<file path="src/rtl/hyb_result_pager.sv">
// rtl/hyb_result_pager.sv - pages a captured result word across a scanned seven-segment display
// Optional build macro HYB_PAGER_BANNER_EN: show dashes on every digit while no result is held.
module hyb_result_pager #(
  parameter int DATA_W      = 128,
  parameter int DIGITS      = 8,
  parameter int SCAN_DIV    = 50000,
  parameter int AUTO_FRAMES = 0,
  localparam int PAGES      = DATA_W / (4 * DIGITS),
  localparam int PW         = (PAGES > 1) ? $clog2(PAGES) : 1
) (
  input  logic              clk,
  input  logic              rst,
  input  logic              in_valid,
  output logic              in_ready,
  input  logic [DATA_W-1:0] in_data,
  input  logic              disp,
  input  logic              btn_next,
  input  logic              auto_en,
  output logic [0:6]        seg,
  output logic [DIGITS-1:0] an,
  output logic [PW-1:0]     page,
  output logic              loaded
);

  localparam int CW = (SCAN_DIV > 1) ? $clog2(SCAN_DIV) : 1;
  localparam int DW = (DIGITS > 1) ? $clog2(DIGITS) : 1;
  localparam int FW = (AUTO_FRAMES > 1) ? $clog2(AUTO_FRAMES) : 1;

  typedef enum logic {IDLE, SHOW} state_t;

  state_t            state, state_nx;
  logic [CW-1:0]     dwell;
  logic [DW-1:0]     dig;
  logic [FW-1:0]     frame_cnt;
  logic [DATA_W-1:0] result;
  logic              btn_q;
  logic [0:6]        seg_nx;
  logic [DIGITS-1:0] an_nx;
  logic [DATA_W-1:0] shifted;

  logic hs, dwell_tc, wrap, btn_edge, auto_tick, advance;

  assign hs        = in_valid & in_ready;
  assign dwell_tc  = (dwell == CW'(SCAN_DIV - 1));
  assign wrap      = dwell_tc && (dig == DW'(DIGITS - 1));
  assign btn_edge  = btn_next & ~btn_q;
  assign auto_tick = (AUTO_FRAMES > 0) && wrap && (frame_cnt == FW'(AUTO_FRAMES - 1)) &&
                     auto_en && (state == SHOW);
  // A button edge and an auto tick on the same cycle collapse into one advance.
  assign advance   = (btn_edge | auto_tick) && (state == SHOW) && (PAGES > 1);

  function automatic logic [0:6] glyph(input logic [3:0] n);
    case (n)
      4'h0: glyph = 7'b0000001;
      4'h1: glyph = 7'b1001111;
      4'h2: glyph = 7'b0010010;
      4'h3: glyph = 7'b0000110;
      4'h4: glyph = 7'b1001100;
      4'h5: glyph = 7'b0100100;
      4'h6: glyph = 7'b0100000;
      4'h7: glyph = 7'b0001111;
      4'h8: glyph = 7'b0000000;
      4'h9: glyph = 7'b0000100;
      4'hA: glyph = 7'b0001000;
      4'hB: glyph = 7'b1100000;
      4'hC: glyph = 7'b0110001;
      4'hD: glyph = 7'b1000010;
      4'hE: glyph = 7'b0110000;
      default: glyph = 7'b0111000;
    endcase
  endfunction

  always_ff @(posedge clk or posedge rst) begin
    if (rst) state <= IDLE;
    else     state <= state_nx;
  end

  always_comb begin
    state_nx = state;
    an_nx    = '1;
    seg_nx   = 7'b1111111;
    shifted  = result >> (4 * (int'(page) * DIGITS + int'(dig)));
    if (hs) state_nx = SHOW;
    if (state == SHOW && disp) begin
      an_nx  = ~(DIGITS'(1) << dig);
      seg_nx = glyph(shifted[3:0]);
    end
`ifdef HYB_PAGER_BANNER_EN
    else if (state == IDLE && disp) begin
      an_nx  = ~(DIGITS'(1) << dig);
      seg_nx = 7'b1111110;
    end
`else
`endif
  end

  always_ff @(posedge clk or posedge rst) begin
    if (rst) begin
      in_ready  <= 1'b0;
      loaded    <= 1'b0;
      page      <= '0;
      seg       <= 7'b1111111;
      an        <= '1;
      dwell     <= '0;
      dig       <= '0;
      frame_cnt <= '0;
      btn_q     <= 1'b0;
      result    <= '0;
    end else begin
      in_ready <= 1'b1;
      btn_q    <= btn_next;
      seg      <= seg_nx;
      an       <= an_nx;

      // The scan keeps running in every state so the dwell phase never jumps.
      if (dwell_tc) begin
        dwell <= '0;
        dig   <= (dig == DW'(DIGITS - 1)) ? '0 : dig + 1'b1;
      end else begin
        dwell <= dwell + 1'b1;
      end

      if (hs || (btn_edge && state == SHOW)) begin
        frame_cnt <= '0;
      end else if (wrap) begin
        frame_cnt <= (frame_cnt == FW'(AUTO_FRAMES - 1)) ? '0 : frame_cnt + 1'b1;
      end

      if (hs) begin
        page   <= '0;
        result <= in_data;
        loaded <= 1'b1;
      end else if (advance) begin
        page <= (page == PW'(PAGES - 1)) ? '0 : page + 1'b1;
      end
    end
  end

endmodule

</file>
<file path="config.mk">
export PLATFORM = asap7
export DESIGN_NAME = hyb_result_pager
export DESIGN_NICKNAME = d
export VERILOG_FILES = /design/src/rtl/hyb_result_pager.sv
export SDC_FILE = /design/constraint.sdc
export NUM_CORES = 1
export LEC_CHECK = 0
export BUFFER_PORTS_ARGS = -buffer_cell BUFx4_ASAP7_75t_R
export CAP_MARGIN = 15
export CORE_MARGIN = 3
export CORE_UTILIZATION = 58
export CORNER = BC
export CTS_CLUSTER_SIZE = 24
export DETAILED_ROUTE_END_ITERATION = 8
export GPL_ROUTABILITY_DRIVEN = 1
export PLACE_DENSITY = 0.8
export REMOVE_ABC_BUFFERS = 1
export SLEW_MARGIN = 15
export SYNTH_ARGS = -nofsm -noshare
export SYNTH_HDL_FRONTEND = slang
export SYNTH_SLANG_ARGS = --single-unit
</file>
<file path="constraint.sdc">
# times in ps, capacitances in fF
create_clock -name clk -period 560 [get_ports clk]
set_clock_uncertainty 15 [all_clocks]
set_input_delay 0 -clock clk [delete_from_list [all_inputs] [get_ports clk]]
set_output_delay 0 -clock clk [all_outputs]
set_load 5 [all_outputs]
</file>
<file path="asap7_excerpts/config.mk">
# From asap7/config.mk (excerpt)
# The design's config.mk overrides what is set with ?=.
export DONT_USE_CELLS          = *x1p*_ASAP7* *xp*_ASAP7*
export DONT_USE_CELLS          += SDF* ICG*
export MIN_ROUTING_LAYER       ?= M2
export MIN_CLK_ROUTING_LAYER   ?= M4
export MAX_ROUTING_LAYER       ?= M7
</file>
<file path="asap7_excerpts/tech.lef">
# From asap7/lef/asap7_tech_1x_201209.lef (excerpt)
LAYER M1
  TYPE ROUTING ;
  DIRECTION VERTICAL ;
  PITCH 0.036 ;
  WIDTH 0.018 ;
END M1
LAYER M2
  TYPE ROUTING ;
  DIRECTION HORIZONTAL ;
  WIDTH 0.018 ;
  PITCH 0.045 0.036 ;
END M2
LAYER M3
  TYPE ROUTING ;
  DIRECTION VERTICAL ;
  PITCH 0.036 ;
  WIDTH 0.018 ;
END M3
LAYER M4
  TYPE ROUTING ;
  DIRECTION HORIZONTAL ;
  PITCH 0.048 ;
  WIDTH 0.024 ;
END M4
LAYER M5
  TYPE ROUTING ;
  DIRECTION VERTICAL ;
  PITCH 0.048 ;
  WIDTH 0.024 ;
END M5
LAYER M6
  TYPE ROUTING ;
  DIRECTION HORIZONTAL ;
  PITCH 0.064 ;
  WIDTH 0.032 ;
END M6
LAYER M7
  TYPE ROUTING ;
  DIRECTION VERTICAL ;
  PITCH 0.064 ;
  WIDTH 0.032 ;
  TYPE ROUTING ;
  DIRECTION VERTICAL ;
END M7
# From asap7/lef/asap7sc7p5t_28_R_1x_220121a.lef (excerpt)
SITE asap7sc7p5t
  CLASS CORE ;
  SIZE 0.054 BY 0.270 ;
END asap7sc7p5t
</file>
<file path="asap7_excerpts/setRC.tcl">
# From asap7/setRC.tcl (excerpt)
# kohm/um and fF/um, for estimates until the routed wires are extracted.
set_layer_rc -layer M2 -resistance 4.62311E-02 -capacitance 1.84542E-01
set_layer_rc -layer M3 -resistance 3.63251E-02 -capacitance 1.53955E-01
set_layer_rc -layer M4 -resistance 2.03083E-02 -capacitance 1.89434E-01
set_layer_rc -layer M5 -resistance 1.93005E-02 -capacitance 1.71593E-01
set_layer_rc -layer M6 -resistance 1.18619E-02 -capacitance 1.76146E-01
set_layer_rc -layer M7 -resistance 1.25311E-02 -capacitance 1.47030E-01
set_wire_rc -signal -resistance 3.23151E-02 -capacitance 1.73323E-01
set_wire_rc -clock -resistance 5.13971E-02 -capacitance 1.44549E-01
</file>
<file path="asap7_excerpts/cells.lib">
/* An excerpt, not the whole library; the values are those that the flow read. Cells: for some kinds
   of gate, the type with the most instances after synthesis of run 1. It also covers part of the
   worst setup path after layout of run 1. Delay tables are given for some arcs of that path. Of an
   arc's conditions, only those that set its delay on the path are kept. Units and nominal
   conditions, the same in each file, are given once. Everything else is left out. */
/* asap7/lib/NLDM/asap7sc7p5t_AO_RVT_FF_nldm_211120.lib.gz */
library (asap7sc7p5t_AO_RVT_FF_nldm_211120) {
  delay_model : table_lookup;
  capacitive_load_unit (1,ff);
  leakage_power_unit : "1pW";
  time_unit : "1ps";
  voltage_unit : "1V";
  input_threshold_pct_fall : 50;
  input_threshold_pct_rise : 50;
  nom_temperature : 0;
  nom_voltage : 0.77;
  output_threshold_pct_fall : 50;
  output_threshold_pct_rise : 50;
  slew_lower_threshold_pct_fall : 10;
  slew_lower_threshold_pct_rise : 10;
  slew_upper_threshold_pct_fall : 90;
  slew_upper_threshold_pct_rise : 90;
  operating_conditions (PVT_0P77V_0C) {
    process : 1;
    temperature : 0;
    voltage : 0.77;
  }
  lu_table_template (delay_template_7x7_x1) {
    variable_1 : input_net_transition;
    variable_2 : total_output_net_capacitance;
  }
  cell (AO221x1_ASAP7_75t_R) {
    area : 0.1458;
    pin (Y) {
      direction : output;
      function : "(A1 * A2) + (B1 * B2) + (C)";
      timing () {
        related_pin : "B2";
        timing_sense : positive_unate;
        timing_type : combinational;
        when : "(A1 * !A2 * B1 * !C)";
        cell_fall (delay_template_7x7_x1) {
          index_1 ("5, 10, 20, 40, 80, 160, 320");
          index_2 ("0.72, 1.44, 2.88, 5.76, 11.52, 23.04, 46.08");
          values ( \
            "19.5926, 22.1633, 26.4181, 33.8227, 47.5166, 74.258, 127.511", \
            "20.8026, 23.3764, 27.6375, 35.0425, 48.7337, 75.4726, 128.737", \
            "23.7469, 26.3068, 30.5529, 37.9616, 51.6606, 78.4013, 131.662", \
            "28.5926, 31.1914, 35.5188, 42.9569, 56.6796, 83.4307, 136.692", \
            "35.4573, 38.1383, 42.5092, 50.0169, 63.801, 90.7247, 143.997", \
            "45.0151, 47.9127, 52.4456, 60.0678, 73.9159, 101.102, 154.481", \
            "59.1597, 62.4552, 67.3839, 75.3204, 89.4566, 116.106, 169.434" \
          );
        }
      }
    }
    pin (A1) {
      direction : input;
      capacitance : 0.524398;
      rise_capacitance : 0.51688;
      fall_capacitance : 0.524398;
    }
    pin (A2) {
      direction : input;
      capacitance : 0.490212;
      rise_capacitance : 0.487368;
      fall_capacitance : 0.490212;
    }
    pin (B1) {
      direction : input;
      capacitance : 0.570435;
      rise_capacitance : 0.570421;
      fall_capacitance : 0.570435;
    }
    pin (B2) {
      direction : input;
      capacitance : 0.537586;
      rise_capacitance : 0.537586;
      fall_capacitance : 0.532511;
    }
    pin (C) {
      direction : input;
      capacitance : 0.534412;
      rise_capacitance : 0.526688;
      fall_capacitance : 0.534412;
    }
  }
}
/* asap7/lib/NLDM/asap7sc7p5t_INVBUF_RVT_FF_nldm_220122.lib.gz */
library (asap7sc7p5t_INVBUF_RVT_FF_nldm_211120) {
  lu_table_template (delay_template_7x7_x1) {
    variable_1 : input_net_transition;
    variable_2 : total_output_net_capacitance;
  }
  cell (INVx1_ASAP7_75t_R) {
    area : 0.04374;
    leakage_power () {
      value : 32.6162;
    }
    pin (Y) {
      direction : output;
      function : "!A";
    }
    pin (A) {
      direction : input;
      capacitance : 0.683716;
      rise_capacitance : 0.683678;
      fall_capacitance : 0.683716;
    }
  }
  cell (INVx2_ASAP7_75t_R) {
    area : 0.05832;
    pin (Y) {
      direction : output;
      function : "!A";
      timing () {
        related_pin : "A";
        timing_sense : negative_unate;
        timing_type : combinational;
        cell_fall (delay_template_7x7_x1) {
          index_1 ("5, 10, 20, 40, 80, 160, 320");
          index_2 ("1.44, 2.88, 5.76, 11.52, 23.04, 46.08, 92.16");
          values ( \
            "4.47426, 6.20442, 9.5891, 16.3103, 29.6125, 56.3383, 109.688", \
            "5.5889, 7.70026, 11.1566, 17.8942, 31.1912, 57.9566, 111.218", \
            "7.02784, 9.84565, 14.151, 21.0103, 34.3626, 60.9401, 114.352", \
            "8.81972, 12.6278, 18.3764, 26.9845, 40.8532, 67.3162, 120.692", \
            "10.8972, 15.9492, 23.5895, 35.3561, 52.8341, 80.2448, 133.61", \
            "13.0908, 19.7824, 30.0078, 45.5245, 69.041, 104.484, 160.105", \
            "14.6247, 23.7224, 37.5652, 58.4144, 90.0868, 136.842, 207.862" \
          );
        }
      }
    }
    pin (A) {
      direction : input;
      capacitance : 1.32045;
      rise_capacitance : 1.31949;
      fall_capacitance : 1.32045;
    }
  }
}
/* asap7/lib/NLDM/asap7sc7p5t_OA_RVT_FF_nldm_211120.lib.gz */
library (asap7sc7p5t_OA_RVT_FF_nldm_211120) {
  cell (OA21x2_ASAP7_75t_R) {
    area : 0.10206;
    leakage_power () {
      value : 118.393;
    }
    pin (Y) {
      direction : output;
      function : "(A1 * B) + (A2 * B)";
    }
    pin (A1) {
      direction : input;
      capacitance : 0.618357;
      rise_capacitance : 0.61012;
      fall_capacitance : 0.618357;
    }
    pin (A2) {
      direction : input;
      capacitance : 0.64849;
      rise_capacitance : 0.64849;
      fall_capacitance : 0.648421;
    }
    pin (B) {
      direction : input;
      capacitance : 0.636321;
      rise_capacitance : 0.636321;
      fall_capacitance : 0.629252;
    }
  }
}
/* asap7/lib/NLDM/asap7sc7p5t_SIMPLE_RVT_FF_nldm_211120.lib.gz */
library (asap7sc7p5t_SIMPLE_RVT_FF_nldm_250407) {
  lu_table_template (delay_template_7x7) {
    variable_1 : input_net_transition;
    variable_2 : total_output_net_capacitance;
  }
  cell (AND2x2_ASAP7_75t_R) {
    area : 0.08748;
    pin (Y) {
      direction : output;
      function : "(A * B)";
      timing () {
        related_pin : "A";
        timing_sense : positive_unate;
        timing_type : combinational;
        cell_fall (delay_template_7x7) {
          index_1 ("5, 10, 20, 40, 80, 160, 320");
          index_2 ("1.44, 2.88, 5.76, 11.52, 23.04, 46.08, 92.16");
          values ( \
            "14.7889, 17.0451, 20.8803, 27.86, 41.3652, 68.1907, 121.715", \
            "16.4898, 18.7461, 22.5859, 29.5735, 43.0813, 69.8785, 123.438", \
            "19.8157, 22.0731, 25.917, 32.9184, 46.4411, 73.2667, 126.787", \
            "25.0816, 27.4386, 31.3662, 38.4146, 51.9648, 78.7589, 132.277", \
            "32.54, 35.0937, 39.1746, 46.3279, 59.9448, 86.7175, 140.217", \
            "43.3031, 46.1448, 50.5439, 57.8752, 71.442, 98.2539, 151.8", \
            "59.4116, 62.6412, 67.507, 75.2738, 89.032, 115.719, 169.205" \
          );
        }
      }
    }
    pin (A) {
      direction : input;
      capacitance : 0.565527;
      rise_capacitance : 0.565527;
      fall_capacitance : 0.554236;
    }
    pin (B) {
      direction : input;
      capacitance : 0.577011;
      rise_capacitance : 0.576139;
      fall_capacitance : 0.577011;
    }
  }
  cell (NAND2x1_ASAP7_75t_R) {
    area : 0.08748;
    cell_leakage_power : 73.0228;
    leakage_power () {
      value : 73.0228;
    }
    pin (Y) {
      direction : output;
      function : "(!A) + (!B)";
    }
    pin (A) {
      direction : input;
      capacitance : 1.07898;
      rise_capacitance : 1.07898;
      fall_capacitance : 1.04531;
    }
    pin (B) {
      direction : input;
      capacitance : 1.08055;
      rise_capacitance : 1.07894;
      fall_capacitance : 1.08055;
    }
  }
}
/* asap7/lib/NLDM/asap7sc7p5t_SEQ_RVT_FF_nldm_220123.lib */
library (asap7sc7p5t_SEQ_RVT_FF_nldm_220123) {
  cell (DFFASRHQNx1_ASAP7_75t_R) {
    area : 0.37908;
    leakage_power () {
      value : 190.671;
    }
    pin (QN) {
      direction : output;
      function : "IQN";
    }
    pin (CLK) {
      direction : input;
      capacitance : 0.503152;
      rise_capacitance : 0.503152;
      fall_capacitance : 0.502958;
    }
    pin (D) {
      direction : input;
      capacitance : 0.623429;
      rise_capacitance : 0.623429;
      fall_capacitance : 0.620511;
    }
    pin (RESETN) {
      direction : input;
      capacitance : 0.802909;
      rise_capacitance : 0.802909;
      fall_capacitance : 0.800303;
    }
    pin (SETN) {
      direction : input;
      capacitance : 1.16446;
      rise_capacitance : 1.16211;
      fall_capacitance : 1.16446;
    }
    ff (IQN,IQNN) {
      clear : "!SETN";
      clocked_on : "CLK";
      next_state : "!D";
      preset : "!RESETN";
    }
  }
}
</file>
* Word level (Yosys, flattened, before mapping)
Memories as Yosys holds them, arrays and structs flattened. Index checks and enable logic that the tools add are counted.
Word-level totals: register bits after elaboration 167, bits in latches 0, bits in writable memories 0, memory bits (read-only) 112, input port bits 134, output and inout bits 19, word-level logic and storage cells 33, memories kept 1
Memory list:
- (name not given) | words 16, bits a word 7, rd ports 1, clocked after Yosys merged registers in 0, write ports 0, RTL line 53 | case (n)
Operators by class: $add $sub $neg 4, multiply operators 0, div/mod/pow operators 0, $lt $le $gt $ge 0, eq/ne operators 3, shift-type cells 2, multiplexer cells 7, bitwise operators 4, reduce and logical (&&, ||, !) cells 3
Operators with widths (number):
- $shr A128 B8 Y4 | 1
- $add A16 B1 Y16 const B | 1
- $eq A16 B16 Y1 const B | 1
- $mux W16 | 1
- $mux W8 | 1
- $not A8 Y8 | 1
- $shl A1 B3 Y8 const A | 1
- $mux W7 | 1
- $add A5 B3 Y6 | 1
- $mux W2 | 3
- $add A3 B1 Y3 const B | 1
- $eq A3 B3 Y1 const B | 1
- $mux W3 | 1
- $add A2 B1 Y2 const B | 1
- $and A1 B1 Y1 | 2
- $eq A2 B2 Y1 const B | 1
- $logic_and A1 B1 Y1 | 2
- $reduce_bool A2 Y1 | 1
- $not A1 Y1 | 1

* Longest topological paths before layout
Gate-level depths: netlist of run 1.
depth in word-level cells 5, mapped depth 10, depth with buffers taken out 7

* Least setup slack after synthesis of run 1
Ideal clock, no wire load.
kind register to register, from reg dwell[0], to reg dwell[14], setup time 15.1 ps, data arrival time 251.2 ps, data required time 529.9 ps, setup slack 278.8 ps, stages on the path, launching flop included 8, path buffers 0, period minus slack after synthesis 281.2 ps, cells stage by stage DFFASRHQNx1 OR4x2 OR4x2 OR3x2 OR4x2 OR3x2 XNOR2x2 NOR2x2
Between the ends: longest elaborated chain between the ends 2, elaborated cells between the ends (all ways) 3, classes of those cells 1 x add/sub; 1 x eq/ne; 1 x mux
Ends and longest elaborated chain:
- start, declared | RTL line 32 | logic [CW-1:0] dwell;
- start signal, assigned | RTL line 120 | dwell <= dwell + 1'b1;
- $add A16 B1 Y16 / $eq A16 B16 Y1 (equally long branches) | RTL line 120, 44
- $mux W16 * | RTL line 116 | if (dwell_tc) begin
Mark *: on every way between the ends. The rest lies on a longest branch, timed or not. A chain may end at the register's enable or synchronous reset.

* Worst setup path in the final report of run 1
from reg dig[0], to reg seg[3] in the netlist's numbering
Between the ends: longest elaborated chain between the ends 4
Ends and longest elaborated chain:
- start, declared | RTL line 33 | logic [DW-1:0] dig;
- start signal, assigned | RTL line 118 | dig <= (dig == DW'(DIGITS - 1)) ? '0 : dig + 1'b1;
- $add A5 B3 Y6 | RTL line 82 | shifted = result >> (4 * (int'(page) * DIGITS + int'(dig)));
- $shr A128 B8 Y4 | RTL line 82
- $mem_v2 Z16 W7
- $mux W7 | RTL line 84 | if (state == SHOW && disp) begin
- named net seg_nx, one bit | RTL line 37 | logic [0:6] seg_nx;
- end signal, assigned | RTL line 112 | seg <= seg_nx;
- end, declared | RTL line 19 | output logic [0:6] seg,
The timed path passes the listed nets, and every way through them passes these cells.

* The excerpt's cells in the synthesized netlist of run 1
Instances and area:
- DFFASRHQNx1 | number 167, area of all instances 63.306 um^2
- OA21x2 | number 130, area of all instances 13.268 um^2
- NAND2x1 | number 109, area of all instances 9.535 um^2
- INVx1 | number 63, area of all instances 2.756 um^2
- AND2x2 | number 45, area of all instances 3.937 um^2
- AO221x1 | number 36, area of all instances 5.249 um^2
- INVx2 | number 2, area of all instances 0.117 um^2
- types not in the excerpt (33) | number 267, area of all instances 28.577 um^2
- total | number 819, area of all instances 126.744 um^2

* Cell delays on the worst setup path of the routed design of run 1
With extracted wires. A load is pins plus wire; the timer also models wire resistance, so a delay can differ from the table's value at that load.
Start of the path: kind register to register, clock arrival at the launching flip-flop 62.6 ps
Arc by arc:
- DFFASRHQNx1 | arc CLK -> QN, transitions rise -> rise, wire delay to the input 0.0 ps, slew at the input 12.8 ps, fanout 24, load 24.49 fF, arc delay 108.0 ps, arrival at the output 170.7 ps
- INVx2 | arc A -> Y, transitions rise -> fall, wire delay to the input 2.1 ps, slew at the input 158.6 ps, fanout 24, load 25.49 fF, arc delay 70.2 ps, arrival at the output 243.0 ps
- AND2x2 | arc A -> Y, transitions fall -> fall, wire delay to the input 4.4 ps, slew at the input 102.5 ps, fanout 5, load 4.43 fF, arc delay 40.1 ps, arrival at the output 287.5 ps
- AO221x1 | arc B2 -> Y, transitions fall -> fall, wire delay to the input 0.8 ps, slew at the input 18.0 ps, fanout 1, load 0.63 fF, arc delay 22.8 ps, arrival at the output 311.2 ps
- AO221x1 | arc A2 -> Y, transitions fall -> fall, wire delay to the input 0.1 ps, slew at the input 8.5 ps, fanout 5, load 6.67 fF, arc delay 37.3 ps, arrival at the output 348.5 ps
- NAND2x1 | arc B -> Y, transitions fall -> rise, wire delay to the input 1.6 ps, slew at the input 40.4 ps, fanout 7, load 7.49 fF, arc delay 36.3 ps, arrival at the output 386.4 ps
- XNOR2x1 | arc A -> Y, transitions rise -> rise, wire delay to the input 0.9 ps, slew at the input 52.9 ps, fanout 1, load 0.68 fF, arc delay 23.5 ps, arrival at the output 410.9 ps
- AO221x1 | arc A2 -> Y, transitions rise -> rise, wire delay to the input 0.1 ps, slew at the input 18.8 ps, fanout 1, load 0.92 fF, arc delay 23.1 ps, arrival at the output 434.0 ps
End of the path: data arrival time 434.1 ps, data required time 593.2 ps, setup slack 159.1 ps

==> results_dict.tcl, run 1 <==
set metrics [dict create \
    status "complete, but fails checks" \
    violations "hold timing, slew limit" \
    yosysSeqAreaShare 0.499 \
    arrival_ps 434 \
    holdWs_ps -26.2 \
    viasPerCell 7.07 \
    post-route-util 0.918 \
    ys_types 40 \
    gp_congestion 0.548 \
    postCtsHoldBufs 245 \
    yosys.area_share.simple 0.155 \
    first_pass_iters 4 \
    first_global_vias 9406 \
    antenna_cells 0 \
    grt_pass1_wl_um 4940 \
    crit_required_ps 593 \
    fmaxAchievable_ghz 2.49 \
    layout.nets 1777 \
    coreArea_um2 211 \
    synth_xor_area_frac 0.0204 \
    clock_sinks 167 \
    synth_compound_area_frac 0.263 \
    rsz0062_at_grt "no" \
    power_density_mw_per_mm2 7030 \
    yosys_warnings 1 \
    tns_ps 0 \
    chipWidth_um 20.8 \
    clk_pin_slew_ps 18 \
    cts_tree "done" \
    clk_latency_ps 66 \
    root_buffer "BUFx4" \
    ant_nets 0 \
    final-instance-count-excl-fill 1762 \
    final_cell_mix "BUFx2, TIEHIx1, DFFASRHQNx1" \
    postCtsSetupBuffers 0 \
    drv_cap 0 \
    ff_latch_area_um2 63.3 \
    n_fill_cell 600 \
    netlist_instances 819 \
    areaGrowthSynthToFinish_pct 52.8 \
    synthAdderAreaFrac 0.00104 \
    slew_violations 65 \
    async_flop_share 1.00 \
    htree_num_levels 4 \
    grt_max_degree 127 \
    synthFlopType "DFFASRHQNx1" \
    synth_largest_area_cell "DFFASRHQNx1" \
    layout_commonest_cell "BUFx2" \
    cts_buffers 17 \
    initial_core_util 0.601 \
    boundaryPins 153 \
    vias 12500 \
    finalSetupViolCount 0 \
    criticalPathCategory "register to register" \
    p_leak_nw 102 \
    num_rows 53 \
    cts_resized 0 \
    dp.cells 1190 \
    clockBufferDepth 2 \
    synth_comb_area_leader "compound AO/OA/AOI/OAI gates" \
    finalHoldViolCount 85 \
    portBuffers 151 \
    multi_input_area_um2 55.7 \
    hold_class "primary input to register" \
    die_h_um 20.8 \
    min_period_over_period 0.716 \
    routedWlPerCell_um 2.53 \
    drc 0 \
    worst_setup_path_end_kind "register" \
    worstMarginPinSlew_ps 364 \
    slew_headroom -0.138 \
    track_usage 0.0894 \
    wirelength_um 4460 \
    drt-initial-drc-count 431 \
    placed_area_um2 149 \
    ir_drop_uv 3030 \
    stdcell_area_um2 194 \
    fin_crit_ps 401 \
    layout-drive-gt1-share 0.582 \
    cp-start-kind "register" \
    ys_seq_elements 167 \
    synth_top_area_share 0.499 \
    critical_path.max_fanout 24 \
    synth.avg_cell_area_um2 0.155 \
    grt_overflow 0 \
    dieArea_um2 432 \
    synth.area.top_cells "DFFASRHQNx1, OA21x2, NAND2x1" \
    syn_area_um2 127 \
    dp_hpwl_um 2030 \
]
==> registers in the layout, summed over array words and instances (netlist names) <==
signal    cells
an            8
btn_q         1
dig           3
dwell        16
in_ready      1
page          2
result      128
seg           7
state         1
==> cell type report <==
type	instances	share of cell area
repair buffers	699	0.287
inverters	65	0.0150
flip-flops and latches	167	0.327
multi-input cells	525	0.288
clock buffers	18	0.0178
clock inverters	14	0.0116
tie cells	168	0.0379
well taps	106	0.0160
==> Yosys cell counts, drive strengths merged (2+ instances only) <==
cell type,n
DFFASRHQN,167
OA21,130
NAND2,110
INV,65
BUF,61
AND2,45
AO21,45
AO221,38
AOI21,25
NOR2,25
OAI21,24
AND3,10
OA211,10
XNOR2,10
OR4,9
AO31,8
OR3,8
AND4,7
XOR2,6
AO222,3
AND5,2
AOI221,2
AOI22,2
OR2,2
==> cell families (layout without fill, tap and decap cells) <==
family	count (synthesis)	in the layout
and+or+nand+nor	218	218
xor gates and xnor gates	16	16
adders and majority gates	1	1
other	1	168
buffers and inverters	126	796
AOI/OAI and AO/OA	290	290
DFF	167	167
==> per-stage QoR <==
| step | power, mW | worst slack [ps] |
|---|---|---|
| after floorplan | 0.774 | -191 |
| after global placement | 0.830 | 181 |
| after detailed placement | 0.832 | 179 |
| after CTS | 1.27 | 175 |
| after global routing | 1.38 | 158 |
| final | 1.36 | 159 |
==> final timing paths <==
kind / startpoint / end / slack (ps) / cells past startpoint
max in group asynchronous: rst / result[28] / 452 / 7
min in group asynchronous: rst / result[96] / 2 / 7
hold reg to reg: dwell[0] / dwell[0] / 26 / 0
setup reg to reg: dig[0] / seg[3] / 159 / 7
setup / recovery: dig[0] / seg[3] / 159 / 7
hold / removal: in_data[45] / result[45] / -26 / 5
==> per-layer routing <==
layer	wire length [um]	global-route usage	vias up
M7	0	0	-
M6	1	0	0
M5	316	0.0495	6
M4	680	0.0373	212
M3	2350	0.172	1363
M2	1120	0.182	6603
M1	-	-	4282
==> report_power, final <==
part           switching, mW  total, mW  internal [mW]
clock network          0.203      0.393          0.190
logic                  0.211      0.477          0.267
registers             0.0427      0.491          0.449
==> worst max-delay path, stage by stage (launching register included) <==
cell         delay (ps)
DFFASRHQNx1         108
INVx2                70
AND2x2               40
AO221x1              23
AO221x1              37
NAND2x1              36
XNOR2x1              24
AO221x1              23
Note: power is estimated with default switching activity, not from simulation.
==> run 2: changes to the inputs <==
Clock period 560 ps to 386 ps, I/O delays scaled along.
==> results_dict.tcl, run 2 (same netlist as run 1, synthesis figures left out) <==
set metrics [dict create \
    final_cell_mix "BUFx2, TIEHIx1, DFFASRHQNx1" \
    critical_path.max_fanout 19 \
    cpMostUsedCell "AO221x1" \
    root_buffer "BUFx4" \
    postCtsHoldBufs 248 \
    clk_latency_ps 66 \
    top_register "result" \
    gp_congestion 0.573 \
    grt_overflow 0 \
    vias 13000 \
    worst_setup_path_end_kind "register" \
    critPathMaxStageDelay_ps 60 \
    chipWidth_um 20.8 \
    cts_resized 0 \
    cts_buffers 17 \
    track_usage 0.0939 \
    top_regs "result x128, dwell x16, an x8" \
    finalSetupViolCount 0 \
    p_sw_frac 0.338 \
    ff_latch_area_um2 63.3 \
    clkPwrFrac 0.288 \
    setup_ws_ps 53.1 \
    status "complete, but fails checks" \
    largest_reg_flops 128 \
    crit_required_ps 419 \
    ir_drop_uv 4450 \
    internal-power_mw 1.31 \
    holdWs_ps -25.5 \
    slew_headroom 0.553 \
    n_fill_cell 538 \
    pwr-share-comb 0.352 \
    power_density_mw_per_mm2 10100 \
    htree_num_levels 4 \
    worstMarginPinSlew_ps 143 \
    drc 0 \
    ant_nets 0 \
    placed_area_um2 150 \
    min_period_over_period 0.862 \
    clk_pin_slew_ps 17 \
    sequentialPowerShare 0.359 \
    cts_tree "done" \
    fmaxAchievable_ghz 3.00 \
    pre_cts_slack_ps 70.1 \
    wirelength_um 4800 \
    cp_cell_sequence "BUFx3 -> NAND2x2 -> OAI21x1 -> AO221x1 -> AO221x1 -> NAND2x1 -> XNOR2x1 -> AO221x1" \
    first_global_vias 9558 \
    areaGrowthSynthToFinish_pct 54.7 \
    num_rows 53 \
    dieArea_um2 432 \
    first_pass_iters 4 \
    die_h_um 20.8 \
    critical_path.slowest_cell "DFFASRHQNx1" \
    clock_sinks 167 \
    grt_pass1_wl_um 5170 \
    p_sw_uw 672 \
    multi_input_area_um2 55.7 \
    viasPerCell 7.26 \
    fin_crit_ps 333 \
    criticalPathCategory "register to register" \
    coreArea_um2 211 \
    stdcell_area_um2 196 \
    violations "hold timing" \
    cp-start-kind "register" \
    postCtsSetupBuffers 0 \
    routedWlPerCell_um 2.69 \
    layout_commonest_cell "BUFx2" \
    layout.nets 1800 \
    finalHoldViolCount 82 \
    antenna_cells 0 \
    grt_max_degree 45 \
    slew_violations 0 \
    dp_hpwl_um 2190 \
    p_leak_nw 104 \
    drt-initial-drc-count 357 \
    layout-drive-gt1-share 0.587 \
    hold_class "primary input to register" \
    drv_cap 0 \
    arrival_ps 366 \
    boundaryPins 153 \
    rsz0062_at_grt "no" \
    portBuffers 151 \
    clockBufferDepth 2 \
    post-route-util 0.930 \
    initial_core_util 0.601 \
]
[run 2: cell count changes in the layout (fill, tap and decap cells not counted), sizes merged]
cell | before | now
BUF | 717 | 740
[run 2: area by class of cell]
cell class | instances | share of cell area
sequential | 167 | 0.323
timing repair buffer | 722 | 0.296
multi-input combinational | 525 | 0.284
tie | 168 | 0.0375
clock buffer | 18 | 0.0175
tap | 106 | 0.0158
inverter | 65 | 0.0148
clock inverter | 14 | 0.0114
[run 2: worst max-delay path, delay by kind of cell (launching register included)]
family	cells	cell delay [ps]
simple gates	2	80
xor+xnor	1	24
flops	1	60
compound gates	4	101
buf+inv	1	28
[run 2: per-layer routing]
layer / vias to the layer above / GRT usage / routed length (um)
M3: 1550 / 0.184 / 2540
M2: 6837 / 0.191 / 1160
M5: 0 / 0.0503 / 365
M7: - / 0 / 0
M6: 0 / 0 / 0
M4: 250 / 0.0359 / 738
M1: 4327 / - / -
[run 2: final timing paths]
path / start / end / slack [ps] / cells after the start
max: dig[0] / seg[3] / 53 / 8
min: in_data[94] / result[94] / -26 / 5
max reg2reg: dig[0] / seg[3] / 53 / 8
min reg2reg: dwell[0] / dwell[0] / 27 / 0
max in group asynchronous: rst / result[11] / 259 / 9
min in group asynchronous: rst / dwell[15] / 7 / 8
[run 2: power by group through the flow]
stage	Combinational (mW)	Clock (mW)	Sequential, mW
floorplan	0.397	0	0.726
global placement	0.489	0	0.719
detailed placement	0.494	0	0.719
CTS	0.576	0.558	0.707
global route	0.716	0.583	0.715
finish	0.700	0.572	0.713
[run 2: stage by stage]
step / power, mW / hold WS [ps] / cells / setup TNS [ps]
after detailed placement: 1.21 / -7.44 / 1205 / 0
after global routing: 2.01 / -26.8 / 1785 / 0
after global placement: 1.21 / -7.61 / 1204 / 0
final: 1.99 / -25.5 / 1785 / 0
after floorplan: 1.12 / -25.0 / 925 / -49155
after CTS: 1.84 / -60.4 / 1485 / 0
==> run 3: changes to the inputs <==
Settings changed: CORE_UTILIZATION 58 to 45, PLACE_DENSITY 0.8 to 0.65, SETUP_SLACK_MARGIN set to 50.0.
==> results_dict.tcl, run 3 (same netlist as run 1, synthesis figures left out) <==
set metrics [dict create \
    cts_tree "done" \
    boundaryPins 153 \
    rsz0062_at_grt "no" \
    dieArea_um2 519 \
    dp_hpwl_um 2230 \
    final-instance-count-excl-fill 1798 \
    cts_buffers 17 \
    criticalPathCategory "register to register" \
    slew_violations 0 \
    antenna_cells 0 \
    critical_path.max_fanout 32 \
    p_leak_nw 104 \
    arrival_ps 373 \
    ant_nets 0 \
    top_regs "result x128, dwell x16, an x8" \
    initial_core_util 0.460 \
    clock_sinks 167 \
    worst_setup_path_end_kind "register" \
    first_global_vias 9354 \
    min_period_over_period 0.852 \
    finalSetupViolCount 0 \
    tns_ps 0 \
    routedWlPerCell_um 2.09 \
    sequentialPowerShare 0.365 \
    worstMarginPinSlew_ps 233 \
    p_sw_frac 0.316 \
    fin_total_pwr_mw 1.94 \
    layout-drive-gt1-share 0.587 \
    stdcell_area_um2 195 \
    coreArea_um2 276 \
    status "complete, but fails checks" \
    track_usage 0.0772 \
    hold_class "primary input to register" \
    fin_crit_ps 329 \
    grt_max_degree 118 \
    root_buffer "BUFx4" \
    areaGrowthSynthToFinish_pct 54.1 \
    drc 0 \
    final_cell_mix "BUFx2, TIEHIx1, DFFASRHQNx1" \
    drv_cap 0 \
    first_pass_iters 4 \
    placed_area_um2 150 \
    largest_reg_flops 128 \
    top_register "result" \
    clk_pin_slew_ps 16 \
    num_rows 61 \
    holdWs_ps -25.3 \
    clk_latency_ps 66 \
    viasPerCell 6.33 \
    drt-initial-drc-count 266 \
    internal-power_mw 1.33 \
    clkPwrFrac 0.291 \
    p_sw_uw 612 \
    finalHoldViolCount 86 \
    crit_required_ps 430 \
    fmaxAchievable_ghz 3.04 \
    htree_num_levels 4 \
    portBuffers 151 \
    wirelength_um 3760 \
    die_h_um 22.8 \
    chipWidth_um 22.8 \
    layout_commonest_cell "BUFx2" \
    clockBufferDepth 2 \
    slew_headroom 0.272 \
    pwr-share-comb 0.344 \
    grt_overflow 0 \
    gp_congestion 0.560 \
    layout.nets 1797 \
    dp.cells 1214 \
    cp-start-kind "register" \
    vias 11400 \
    grt_pass1_wl_um 5050 \
    ir_drop_uv 3620 \
    violations "hold timing" \
    power_density_mw_per_mm2 9920 \
]
[run 3: cell types whose count changed in the layout (fill, tap and decap cells not counted), sizes merged]
cell / delta
INV: +2
BUF: -1
CKINVDC: -4
[run 3: power groups by stage]
stage	clock [mW]	sequential, mW	combinational (mW)
detailed placement	0	0.719	0.493
finish	0.564	0.708	0.666
floorplan	0	0.726	0.397
CTS	0.566	0.708	0.575
global placement	0	0.719	0.491
global route	0.587	0.712	0.695
[run 3: final timing paths]
path / startpoint / end / slack, ps / cells after the start
max reg2reg: dig[1] / seg[1] / 57 / 8
min reg2reg: dwell[0] / dwell[0] / 26 / 0
max: dig[1] / seg[1] / 57 / 8
min: in_data[20] / result[20] / -25 / 5
max in group asynchronous: rst / an[2] / 273 / 7
min in group asynchronous: rst / result[110] / 11 / 7
[run 3: layout make-up]
| type | instances | area [um2] |
|---|---|---|
| Clock inverter | 12 | 1.11 |
| Tie cell | 168 | 7.35 |
| Timing Repair Buffer | 719 | 57.5 |
| Multi-Input combinational cell | 525 | 55.9 |
| Inverter | 65 | 2.90 |
| Sequential cell | 167 | 63.3 |
| Clock buffer | 20 | 3.75 |
| Tap cell | 122 | 3.56 |
| Fill cell | 1433 | 80.4 |
[run 3: timing repair]
| action | 4_1_cts | 5_1_grt |
|---|---|---|
| endpoints found under the hold margin | 259 | 201 |
| endpoints found under the setup margin | 0 | 3 |
| setup buffers | 0 | 1 |
| hold buffers | 251 | 300 |
| gates resized for setup | 0 | 3 |
[run 3: routing by layer]
layer / vias up / global-route usage / part of all wire / routed length [um]
M7: - / 0 / 0 / 0
M6: 0 / 0 / 0 / 0
M5: 0 / 0.0402 / 0.057 / 215
M4: 106 / 0.0332 / 0.11 / 418
M3: 704 / 0.145 / 0.50 / 1880
M2: 6256 / 0.162 / 0.33 / 1250
M1: 4321 / - / - / -
[run 3: critical path, stage by stage, from the launching register on]
cell	delay (ps)
DFFASRHQNx1	58
BUFx4	37
OR2x6	37
NOR2x1	8
OR4x1	29
AO221x1	36
OA211x2	39
AO21x1	17
AO221x1	20
[run 3: through the flow]
stage	worst slack (ps)	hold slack [ps]	utilization
floorplan	-365	-25.0	-
global placement	64.9	-7.94	0.544
detailed placement	62.8	-7.92	0.544
CTS	58.7	-61.5	0.628
global route	54.8	-27.3	0.708
finish	57.0	-25.3	0.708
